`config.mk`:
```
export PLATFORM = asap7
export DESIGN_NAME = time_counter
export DESIGN_NICKNAME = d
export VERILOG_FILES = /design/src/rtl/time_counter.sv
export SDC_FILE = /design/constraint.sdc
export NUM_CORES = 1
export LEC_CHECK = 0
export CAP_MARGIN = 5
export CORE_ASPECT_RATIO = 1.4
export CORE_UTILIZATION = 63
export CORNER = TC
export CTS_BUF_LIST = BUFx8_ASAP7_75t_R BUFx16f_ASAP7_75t_R
export DETAILED_ROUTE_END_ITERATION = 16
export DONT_BUFFER_PORTS = 1
export PLACE_DENSITY = 0.81
export SYNTH_ARGS = -nofsm -noshare
export SYNTH_HDL_FRONTEND = slang
export SYNTH_SLANG_ARGS = --single-unit
```
`constraint.sdc`:
```
# times in ps, capacitances in fF
create_clock -name in_clk -period 340 [get_ports in_clk]
set_input_delay 0 -clock in_clk [delete_from_list [all_inputs] [get_ports in_clk]]
set_output_delay 0 -clock in_clk [all_outputs]
set_load 1 [all_outputs]
```
`src/rtl/time_counter.sv`:
```
// BCD time-of-day counter advanced by rising edges of tick_in; one-hot digit state, update and pulses one cycle after the edge.
// Optional alarm compare is built when TIME_COUNTER_ALARM_EN is defined; otherwise alarm is tied low.
module time_counter #(
    parameter int HOUR_MOD = 24
) (
    input  logic       in_clk,
    input  logic       rst,
    input  logic       tick_in,
    input  logic       hold,
    input  logic       load,
    input  logic [5:0] ld_hr,
    input  logic [6:0] ld_min,
    input  logic       alarm_ld,
    input  logic       alarm_on,
    output logic [3:0] sec_u,
    output logic [2:0] sec_t,
    output logic [3:0] min_u,
    output logic [2:0] min_t,
    output logic [3:0] hr_u,
    output logic [1:0] hr_t,
    output logic       min_tick,
    output logic       hr_tick,
    output logic       day_tick,
    output logic       load_err,
    output logic       alarm
);

    localparam logic [1:0] LP_HT_MAX  = 2'(HOUR_MOD / 10);
    localparam logic [3:0] LP_HU_LIM  = 4'(HOUR_MOD % 10);
    localparam int         LP_HT_LAST = (HOUR_MOD - 1) / 10;
    localparam int         LP_HU_LAST = (HOUR_MOD - 1) % 10;

    function automatic logic [9:0] f_dec10(input logic [3:0] b);
        logic [9:0] oh;
        oh = '0;
        for (int i = 0; i < 10; i++) oh[i] = (b == 4'(i));
        return oh;
    endfunction

    function automatic logic [5:0] f_dec6(input logic [2:0] b);
        logic [5:0] oh;
        oh = '0;
        for (int i = 0; i < 6; i++) oh[i] = (b == 3'(i));
        return oh;
    endfunction

    function automatic logic [2:0] f_dec3(input logic [1:0] b);
        logic [2:0] oh;
        oh = '0;
        for (int i = 0; i < 3; i++) oh[i] = (b == 2'(i));
        return oh;
    endfunction

    function automatic logic [3:0] f_enc10(input logic [9:0] oh);
        logic [3:0] b;
        b = '0;
        for (int i = 0; i < 10; i++) if (oh[i]) b = b | 4'(i);
        return b;
    endfunction

    function automatic logic [2:0] f_enc6(input logic [5:0] oh);
        logic [2:0] b;
        b = '0;
        for (int i = 0; i < 6; i++) if (oh[i]) b = b | 3'(i);
        return b;
    endfunction

    function automatic logic [1:0] f_enc3(input logic [2:0] oh);
        logic [1:0] b;
        b = '0;
        for (int i = 0; i < 3; i++) if (oh[i]) b = b | 2'(i);
        return b;
    endfunction

    logic       r_tick_q;
    logic [9:0] r_su, r_mu, r_hu;
    logic [5:0] r_st, r_mt;
    logic [2:0] r_ht;
    logic       r_min_tick, r_hr_tick, r_day_tick, r_load_err;

    logic       w_tick, w_adv, w_st_inc, w_mu_inc, w_mt_inc, w_hr_inc;
    logic       w_day, w_hu_wrap, w_ld_ok, w_err;
    logic [9:0] w_su_n, w_mu_n, w_hu_n;
    logic [5:0] w_st_n, w_mt_n;
    logic [2:0] w_ht_n;

    // A load (valid or not) always swallows a coincident tick.
    assign w_tick    = tick_in & ~r_tick_q & ~hold;
    assign w_adv     = w_tick & ~load;
    assign w_st_inc  = w_adv & r_su[9];
    assign w_mu_inc  = w_st_inc & r_st[5];
    assign w_mt_inc  = w_mu_inc & r_mu[9];
    assign w_hr_inc  = w_mt_inc & r_mt[5];
    assign w_day     = w_hr_inc & r_ht[LP_HT_LAST] & r_hu[LP_HU_LAST];
    assign w_hu_wrap = w_hr_inc & r_hu[9];

    assign w_su_n = w_adv    ? {r_su[8:0], r_su[9]} : r_su;
    assign w_st_n = w_st_inc ? {r_st[4:0], r_st[5]} : r_st;
    assign w_mu_n = w_mu_inc ? {r_mu[8:0], r_mu[9]} : r_mu;
    assign w_mt_n = w_mt_inc ? {r_mt[4:0], r_mt[5]} : r_mt;
    assign w_hu_n = w_day ? 10'd1 : (w_hr_inc  ? {r_hu[8:0], r_hu[9]} : r_hu);
    assign w_ht_n = w_day ? 3'd1  : (w_hu_wrap ? {r_ht[1:0], r_ht[2]} : r_ht);

    assign w_ld_ok = (ld_min[6:4] <= 3'd5) && (ld_min[3:0] <= 4'd9) &&
                     (((ld_hr[5:4] < LP_HT_MAX) && (ld_hr[3:0] <= 4'd9)) ||
                      ((ld_hr[5:4] == LP_HT_MAX) && (ld_hr[3:0] < LP_HU_LIM)));

    always_ff @(posedge in_clk or negedge rst) begin
        if (!rst) begin
            r_tick_q   <= 1'b0;
            r_su       <= 10'd1;
            r_st       <= 6'd1;
            r_mu       <= 10'd1;
            r_mt       <= 6'd1;
            r_hu       <= 10'd1;
            r_ht       <= 3'd1;
            r_min_tick <= 1'b0;
            r_hr_tick  <= 1'b0;
            r_day_tick <= 1'b0;
            r_load_err <= 1'b0;
        end else begin
            r_tick_q   <= tick_in;
            r_min_tick <= w_mu_inc;
            r_hr_tick  <= w_hr_inc;
            r_day_tick <= w_day;
            r_load_err <= w_err;
            if (load && w_ld_ok) begin
                r_su <= 10'd1;
                r_st <= 6'd1;
                r_mu <= f_dec10(ld_min[3:0]);
                r_mt <= f_dec6(ld_min[6:4]);
                r_hu <= f_dec10(ld_hr[3:0]);
                r_ht <= f_dec3(ld_hr[5:4]);
            end else begin
                r_su <= w_su_n;
                r_st <= w_st_n;
                r_mu <= w_mu_n;
                r_mt <= w_mt_n;
                r_hu <= w_hu_n;
                r_ht <= w_ht_n;
            end
        end
    end

`ifdef TIME_COUNTER_ALARM_EN
    logic [5:0] r_al_hr;
    logic [6:0] r_al_min;
    logic       r_alarm;
    logic [5:0] w_nxt_hr;
    logic [6:0] w_nxt_min;
    logic       w_alarm_hit;

    // Compare against the post-tick time so the pulse lines up with the digit update.
    assign w_nxt_hr    = {f_enc3(w_ht_n), f_enc10(w_hu_n)};
    assign w_nxt_min   = {f_enc6(w_mt_n), f_enc10(w_mu_n)};
    assign w_alarm_hit = w_adv & alarm_on & w_su_n[0] & w_st_n[0] &
                         (w_nxt_hr == r_al_hr) & (w_nxt_min == r_al_min);
    assign w_err       = (load | alarm_ld) & ~w_ld_ok;

    always_ff @(posedge in_clk or negedge rst) begin
        if (!rst) begin
            r_al_hr  <= '0;
            r_al_min <= '0;
            r_alarm  <= 1'b0;
        end else begin
            r_alarm <= w_alarm_hit;
            if (alarm_ld && w_ld_ok) begin
                r_al_hr  <= ld_hr;
                r_al_min <= ld_min;
            end
        end
    end

    assign alarm = r_alarm;
`else
    logic w_unused_alarm;
    assign w_unused_alarm = alarm_ld ^ alarm_on;
    assign w_err          = load & ~w_ld_ok;
    assign alarm          = 1'b0;
`endif

    assign sec_u    = f_enc10(r_su);
    assign sec_t    = f_enc6(r_st);
    assign min_u    = f_enc10(r_mu);
    assign min_t    = f_enc6(r_mt);
    assign hr_u     = f_enc10(r_hu);
    assign hr_t     = f_enc3(r_ht);
    assign min_tick = r_min_tick;
    assign hr_tick  = r_hr_tick;
    assign day_tick = r_day_tick;
    assign load_err = r_load_err;

endmodule

```
* Yosys cells after proc, flatten, opt, wreduce, memory -nomap -nowiden *
Index checks and enable logic that the tools add are counted.

word-level totals
  bits in registers = 50
  input port bits = 20
  output and inout bits = 25
  word-level logic and storage cells = 125

operators by class
  order comparisons = 5
  equal/unequal tests = 25
  multiplexer cells = 53
  bitwise gates (word level) = 15
  reductions and logical operators = 16

operator list
  kind                                                        count
  2-to-1 mux 10 bit                                           7
  2-to-1 mux 3 bit                                            19
  == test 4 x 3 -> 1 bit, second input constant               8
  2-to-1 mux 4 bit                                            6
  2-to-1 mux 6 bit                                            4
  2-to-1 mux 2 bit                                            11
  == test 4 x 2 -> 1 bit, second input constant               4
  == test 4 bit, second input constant                        4
  AND 1 bit                                                   11
  == test 4 x 1 -> 1 bit, second input constant               2
  less-or-equal comparator 4 bit, second input constant       2
  logical NOT 4 bit                                           2
  nonzero test 2 bit                                          4
  == test 3 x 2 -> 1 bit, second input constant               2
  == test 3 bit, second input constant                        2
  2-to-1 mux 1 bit                                            6
  nonzero test 3 bit                                          2
  logical AND 1 bit                                           5
  less-than comparator 4 x 3 -> 1 bit, second input constant  1
  inverter 1 bit                                              4
  == test 3 x 1 -> 1 bit, second input constant               1
  less-or-equal comparator 3 bit, second input constant       1
  logical NOT 3 bit                                           1
  == test 2 x 1 -> 1 bit, second input constant               1
  other kinds (4)                                             4

* Logic depth before layout (Yosys ltp) *
Gate-level depths: netlist (run 1).

  depth in word-level cells = 12
  mapped depth = 7
  mapped depth without buffers = 5

* Worst setup path after synthesis (run 1) *
OpenSTA, ideal clock, no wires.

  path type = register -> register
  start point = register r_su[9]
  end point = register r_ht[0]
  library setup time = 7.9 ps
  arrival = 261.5 ps
  data required time = 332.1 ps
  slack = 70.6 ps
  stages on the path, launching flop included = 7
  path buffers = 2
  clock period less this slack = 269.4 ps
  cells stage by stage = DFFASRHQNx1 OR4x1 OR5x1 BUFx6f BUFx6f OR3x1 AO31x2

on the way
  longest elaborated chain between the ends = 8
  elaborated cells on any way between the ends = 10
  classes of those cells = 2 x mux; 7 x bitwise; 1 x reduce/logical

ends and longest elaborated chain
  element                 RTL line  text
  from (decl)             76        logic [9:0] r_su, r_mu, r_hu;
  from (signal assigned)  135       r_su <= w_su_n;
  AND 1 bit *             90        assign w_st_inc = w_adv & r_su[9];
  AND 1 bit *             91        assign w_mu_inc = w_st_inc & r_st[5];
  AND 1 bit *             92        assign w_mt_inc = w_mu_inc & r_mu[9];
  AND 1 bit *             93        assign w_hr_inc = w_mt_inc & r_mt[5];
  AND 1 bit (2 in a row)  94        assign w_day = w_hr_inc & r_ht[LP_HT_LAST] & r_hu[LP_HU_LAST];
  2-to-1 mux 3 bit        102       assign w_ht_n = w_day ? 3'd1 : (w_hu_wrap ? {r_ht[1:0], r_ht[2]} : r_ht);
  2-to-1 mux 3 bit        127       if (load && w_ld_ok) begin
  to (signal assigned)    133       r_ht <= f_dec3(ld_hr[5:4]);
  to (signal assigned)    140       r_ht <= w_ht_n;
  to (decl)               78        logic [2:0] r_ht;

Every way passes the cells marked *; elsewhere a longest branch is shown, timed or not.
A chain may end at the register's enable or synchronous reset.

* Final worst setup path (run 1) *
Ends and elaborated chain as after synthesis.

==> results.json, run 1 <==
{
  "synth-async-reset-ratio_pct": 100,
  "synth_top_area_share_pct": 40.3,
  "core_area_sq_um": 72.3,
  "vias_per_cell": 6.80,
  "p_sw_w": 0.000167,
  "yosysWarnings": 1,
  "h-tree-depth": 2,
  "synth_common_cells": "64 x INVx1, 50 x DFFASRHQNx1, 45 x NAND2x1, 22 x AND4x1, 20 x BUFx2",
  "worst_pin_slew_ps": 232,
  "postPlaceCellArea_sq_um": 49.8,
  "r2r_cells": 6,
  "area_growth_pct": 15.5,
  "setup_violations": 0,
  "clk_latency_ps": 48,
  "place.gp.congestion": 0.557,
  "synth_top_area_cell": "DFFASRHQNx1",
  "drt_iter0_markers": 57,
  "diodes": 0,
  "track_usage_pct": 9.85,
  "yosysSeqAreaShare_pct": 40.3,
  "cp_slowest_cell": "DFFASRHQNx1",
  "yosys_register_bits": 50,
  "place_inst": 450,
  "finalWorstPathRequiredPeriod_ps": 313,
  "dr.pass1.iters": 4,
  "p_comb_share_pct": 34.1,
  "fin_nets": 450,
  "power_density_nw_per_um2": 8960,
  "r2r-end": "r_ht[0]",
  "synth.area.top_cells": "DFFASRHQNx1 40%, NAND2x1 8.4%, AO31x2 6.5%, INVx1 6.0%, AND4x1 4.8%",
  "rsz0062_at_grt": "no",
  "start_util_pct": 65.0,
  "p_leak_nw": 36.0,
  "path_cells": "OR4x1 > OR5x1 > BUFx3 > OR3x1 > AO31x2 > BUFx2",
  "instances_no_fill": 503,
  "gr-total-overflow": 0,
  "post_synth.cell_area_avg_sq_um": 0.136,
  "synthFlopType": "DFFASRHQNx1",
  "final_max_slew_viol_count": 0,
  "reg2reg_slack_ps": 27,
  "synth_compound_area_share_pct": 19.9,
  "min_period_over_period_pct": 92.0,
  "fin_util_pct": 75.1,
  "ctsHoldBuffers": 47,
  "cts_inserted_buffers": 5,
  "cts_root_buf": "BUFx8",
  "ctsResizeCount": 0,
  "grt_pass1_vias": 3195,
  "path_delay_family": "simple AND/OR/NAND/NOR gates",
  "num_vias": 3418,
  "fmax_mhz": 3200,
  "timing_hold_violations_final": 0,
  "synth-xor-area-share_pct": 0,
  "max_slew_margin_pct": 27.4,
  "startpoint": "r_su[9]",
  "grt_max_degree": 51,
  "finalSetupTns_ps": 0,
  "route.detailed.drc": 0,
  "dr.max_layer_used": "M5",
  "synth-simple-area-share_pct": 28.5,
  "reg2reg_from": "r_su[9]",
  "wirelength_um": 903,
  "worstPathRequired_ps": 384,
  "internal_power_w": 0.000320,
  "hpwl_um": 618,
  "setup.worst_path.start_class": "flip-flop",
  "drive_above_1_share_pct": 28.9,
  "setup.worst_path.end": "r_ht[0]",
  "cts_sinks": 50,
  "switching_share_pct": 34.3,
  "postLayoutCellArea_sq_um": 54.3,
  "slowest_delay_ps": 84,
  "path_max_fanout": 13,
  "status": "complete, no violations",
  "seqPwrFrac_pct": 42.8,
  "vdd_drop_max_v": 0.00299,
  "rows": 37,
  "cap_violations": 0,
  "cp.arrival_ps": 357,
  "wl_per_cell_um": 1.80,
  "die_area_sq_um": 114,
  "synthAdderAreaFrac_pct": 0,
  "die_w_um": 9.30,
  "postCtsSetupBuffers": 0,
  "cts_tree": "built",
  "hp-class": "in2reg",
  "crit_cells": 6,
  "ys_types": 32,
  "synth_comb_area_leader": "simple AND/OR/NAND/NOR gates",
  "syn_area_sq_um": 47.0,
  "finClkSkew_ps": 2.33,
  "clkSlewWorstSetupHoldPaths_ps": 16,
  "path_class": "reg2reg",
  "portBuffers": 0,
  "io_pins": 45,
  "grt_pass1_wl_um": 1450,
  "cp_num_buf_inv": 2,
  "antenna_left": 0,
  "p_clk_share_pct": 23.1,
  "syn_inst": 346,
  "dr_wl_m4_um": 99,
  "clk_path_buf_depth": 2,
  "yosysMostFrequentCell": "INVx1",
  "m3_length_um": 494,
  "wl_m2_um": 282,
  "die_h_um": 12.2,
  "critPathCaptureType": "flip-flop"
}
==> per-stage QoR <==
step / worst slack, ps / hold slack, ps / power, W
4_1_cts: 31.7 / 0.850 / 0.000487
5_1_grt: 20.4 / 1.30 / 0.000502
6_report: 27.2 / 1.56 / 0.000486
3_3_place_gp: 43.2 / -22.6 / 0.000359
3_5_place_dp: 41.8 / -22.7 / 0.000361
2_1_floorplan: 70.6 / -26.7 / 0.000349
==> cell usage in the layout, fill, tap and decap left out, types with 5 or more instances in the layout <==
| cell type | n |
|---|---|
| BUFx8 | 6 |
| OA31x2 | 7 |
| AO31x2 | 13 |
| AND3x1 | 12 |
| AND2x2 | 12 |
| BUFx3 | 8 |
| AND5x1 | 14 |
| INVx1 | 64 |
| OR3x1 | 18 |
| OA21x2 | 5 |
| AND4x1 | 22 |
| NAND2x1 | 45 |
| BUFx2 | 47 |
| DFFASRHQNx1 | 50 |
| OAI21x1 | 5 |
| TIEHIx1 | 50 |
| NOR2x1 | 7 |
| OA211x2 | 17 |
==> state kept, by name (all words and copies together) (netlist names) <==
register  cells
r_hu         10
day_tick      1
r_mu         10
r_st          6
min_tick      1
r_su         10
r_ht          3
hr_tick       1
load_err      1
r_mt          6
r_tick_q      1
==> power by group through the flow <==
stage / clock network, W / registers [W] / logic [W]
6_report: 0.000112 / 0.000208 / 0.000166
5_1_grt: 0.000118 / 0.000210 / 0.000174
4_1_cts: 0.000113 / 0.000208 / 0.000166
3_5_place_dp: 0 / 0.000211 / 0.000150
3_3_place_gp: 0 / 0.000211 / 0.000148
2_1_floorplan: 0 / 0.000206 / 0.000143
==> cell type report <==
| class | instances | area, sq um |
|---|---|---|
| well taps | 74 | 2.16 |
| clock buffers | 6 | 1.05 |
| flip-flops and latches | 50 | 19.0 |
| tie cells | 51 | 2.23 |
| multi-input cells | 201 | 22.8 |
| inverters | 65 | 2.86 |
| repair buffers | 56 | 4.27 |
| fillers | 387 | 18.0 |
==> routing by layer <==
| metal | vias up | global-route usage [%] |
|---|---|---|
| M4 | 34 | 2.94 |
| M5 | 0 | 2.47 |
| M6 | 0 | 0 |
| M2 | 1850 | 19.8 |
| M1 | 1308 | - |
| M3 | 226 | 22.4 |
| M7 | - | 0 |
==> kinds of logic (layout without fill, tap and decap cells) <==
family,after synthesis,in the layout
buf+inv,93,127
compound gates,60,60
flops,50,50
other cells,2,51
simple gates,141,141
==> worst min-delay path by stage <==
stage             start       end  cells past startpoint
2_1_floorplan       rst   r_ht[0]                      0
3_3_place_gp        rst   r_hu[0]                      0
3_5_place_dp        rst   r_hu[0]                      0
4_1_cts            hold  min_tick                      3
5_1_grt        ld_hr[1]   r_hu[3]                      3
6_report           hold  min_tick                      3
==> tightest hold or removal path, cell delays in order <==
cell   delay, ps
BUFx2         16
OR5x1         24
INVx2         19
Power figures use the tool's default switching activity.
==> run 2: changes to the inputs <==
--- a/config.mk
+++ b/config.mk
@@ -6,10 +6,10 @@
 export NUM_CORES = 1
 export LEC_CHECK = 0
 export CAP_MARGIN = 5
-export CORE_ASPECT_RATIO = 1.4
+export CORE_ASPECT_RATIO = 0.9
 export CORE_UTILIZATION = 63
 export CORNER = TC
-export CTS_BUF_LIST = BUFx8_ASAP7_75t_R BUFx16f_ASAP7_75t_R
+export CTS_BUF_LIST = BUFx16f_ASAP7_75t_R
 export DETAILED_ROUTE_END_ITERATION = 16
 export DONT_BUFFER_PORTS = 1
 export PLACE_DENSITY = 0.81
==> run 2 against run 1 <==
  * The flow now finishes with violations (negative hold slack)
  * Global-route usage increased by 0.23 points
  * Combinational power barely moved
  * Sequential cell count did not move
  * Clock skew grew 0.68 ps
  * Worst setup slack worse by 12 ps
  * Wire length up 1.0%
  * Utilization shrank 2.2 points
  * Register-to-register slack got worse by 12 ps
  * Clock power rose by 50%
  * Via count rose by 0.47%
  * Design area fell by 1.3%
  * Critical path type unchanged
  * Largest power group unchanged
==> results.json, run 2 (synthesis gave the netlist of run 1 again) <==
{
  "status": "complete, but fails checks",
  "violations": "negative hold slack",
  "clkSlewWorstSetupHoldPaths_ps": 12,
  "cp_slowest_cell": "OR5x1",
  "reg2reg_slack_ps": 15,
  "slowest_delay_ps": 82,
  "finalWorstPathRequiredPeriod_ps": 325,
  "gr-total-overflow": 0,
  "die_h_um": 10.2,
  "path_delay_family": "simple AND/OR/NAND/NOR gates",
  "setup.worst_path.start_class": "flip-flop",
  "r2r_cells": 6,
  "instances_no_fill": 476,
  "cts_inserted_buffers": 5,
  "path_max_fanout": 12,
  "p_leak_nw": 36.1,
  "wirelength_um": 912,
  "hpwl_um": 630,
  "reg2reg_from": "r_st[5]",
  "io_pins": 45,
  "path_cells": "OR4x1 > OR5x1 > BUFx3 > OR3x1 > AO31x2 > BUFx2",
  "cts_root_buf": "BUFx16f",
  "top_regs": "r_hu x10, r_mu x10, r_su x10",
  "diodes": 0,
  "drt_iter0_markers": 180,
  "cts_tree": "built",
  "drive_above_1_share_pct": 26.7,
  "wl_per_cell_um": 1.92,
  "timing_hold_violations_final": 6,
  "rsz0062_at_grt": "no",
  "layout_commonest_cell": "INVx1",
  "area_growth_pct": 14.0,
  "m3_length_um": 456,
  "hp-class": "in2async",
  "r2r-end": "r_ht[0]",
  "critPathCaptureType": "flip-flop",
  "rows": 30,
  "hold_ws_ps": -4.52,
  "postCtsSetupBuffers": 0,
  "layout_common_cells": "64 x INVx1, 50 x DFFASRHQNx1, 50 x TIEHIx1, 45 x NAND2x1, 31 x BUFx2",
  "crit_cells": 6,
  "fmax_mhz": 3080,
  "worstPathRequired_ps": 375,
  "die_area_sq_um": 113,
  "vdd_drop_max_v": 0.00471,
  "power_density_nw_per_um2": 10100,
  "setup_violations": 0,
  "dr.pass1.iters": 4,
  "power_w": 0.000540,
  "num_vias": 3434,
  "cp_num_buf_inv": 2,
  "core_area_sq_um": 73.5,
  "antenna_left": 0,
  "clk_latency_ps": 41,
  "place_inst": 438,
  "max_slew_margin_pct": 24.4,
  "vias_per_cell": 7.21,
  "track_usage_pct": 10.1,
  "portBuffers": 0,
  "start_util_pct": 64.0,
  "grt_pass1_wl_um": 1470,
  "fin_nets": 436,
  "clk_path_buf_depth": 2,
  "route.detailed.drc": 0,
  "grt_pass1_vias": 3150,
  "cts_sinks": 50,
  "place.gp.congestion": 0.588,
  "cap_violations": 0,
  "h-tree-depth": 2,
  "final_max_slew_viol_count": 0,
  "finalSetupTns_ps": 0,
  "die_w_um": 11.1,
  "fin_util_pct": 72.9,
  "min_period_over_period_pct": 95.5,
  "worst_pin_slew_ps": 242,
  "path_class": "reg2reg",
  "finClkSkew_ps": 3.01,
  "grt_max_degree": 51,
  "dr_wl_m4_um": 115,
  "wl_m2_um": 310,
  "cp.arrival_ps": 360
}
==> run 2: cell types whose count changed in the layout (fill, tap and decap cells not counted) <==
cell and change:
BUFx8 -6, BUFx2 -16, BUFx3 +2, INVx2 +1
INVx3 +1, BUFx16f +5
==> run 2: through the flow <==
step | setup WS [ps] | instance area (sq um)
2_1_floorplan | 70.6 | 49.1
3_3_place_gp | 41.4 | 49.6
3_5_place_dp | 36.7 | 49.6
4_1_cts | 21.0 | 53.6
5_1_grt | 9.73 | 53.6
6_report | 15.2 | 53.6
==> run 2: worst reg2reg max path, delay by kind of cell, from the launching register on <==
family | cells | stage delay (ps)
AOI/OAI and AO/OA | 1 | 20
buffers and inverters | 2 | 64
DFF | 1 | 73
and+or+nand+nor | 3 | 162
==> run 2: power breakdown <==
group	internal, W	leakage (nW)	switching, W	total [W]
logic	0.0000822	25.4	0.0000811	0.000163
registers	0.000176	8.01	0.0000325	0.000208
clock network	0.000104	2.69	0.0000646	0.000168
==> run 2: cell type report <==
class	count	area [sq um]
Tap cell	60	1.75
Clock buffer	5	1.60
Fill cell	375	19.9
Timing Repair Buffer	42	3.28
Sequential cell	50	19.0
Multi-Input combinational cell	201	22.8
Tie cell	51	2.23
Clock inverter	2	0.131
Inverter	65	2.86
==> run 2: layer usage <==
| layer | vias to the layer above | track usage [%] | share of wire, % |
|---|---|---|---|
| M1 | 1281 | - | - |
| M2 | 1837 | 23.3 | 34 |
| M3 | 275 | 20.6 | 50 |
| M4 | 41 | 2.72 | 13 |
| M5 | 0 | 2.53 | 3.4 |
| M6 | 0 | 0 | 0 |
| M7 | - | 0 | 0 |
==> run 2: timing repair <==
| item | CTS | global route |
|---|---|---|
| endpoints found under the hold margin | 73 | 0 |
| gates resized for setup | 0 | 0 |
| setup endpoints to repair | 0 | 0 |
| hold buffers | 31 | 0 |
==> run 2: worst max path at each step <==
stage / endpoint / from
after global routing: r_ht[0] / r_st[5]
after CTS: r_ht[0] / r_st[5]
after floorplan: r_ht[0] / r_su[9]
after global placement: r_mt[0] / r_su[9]
after detailed placement: r_mt[0] / r_st[5]
final: r_ht[0] / r_st[5]
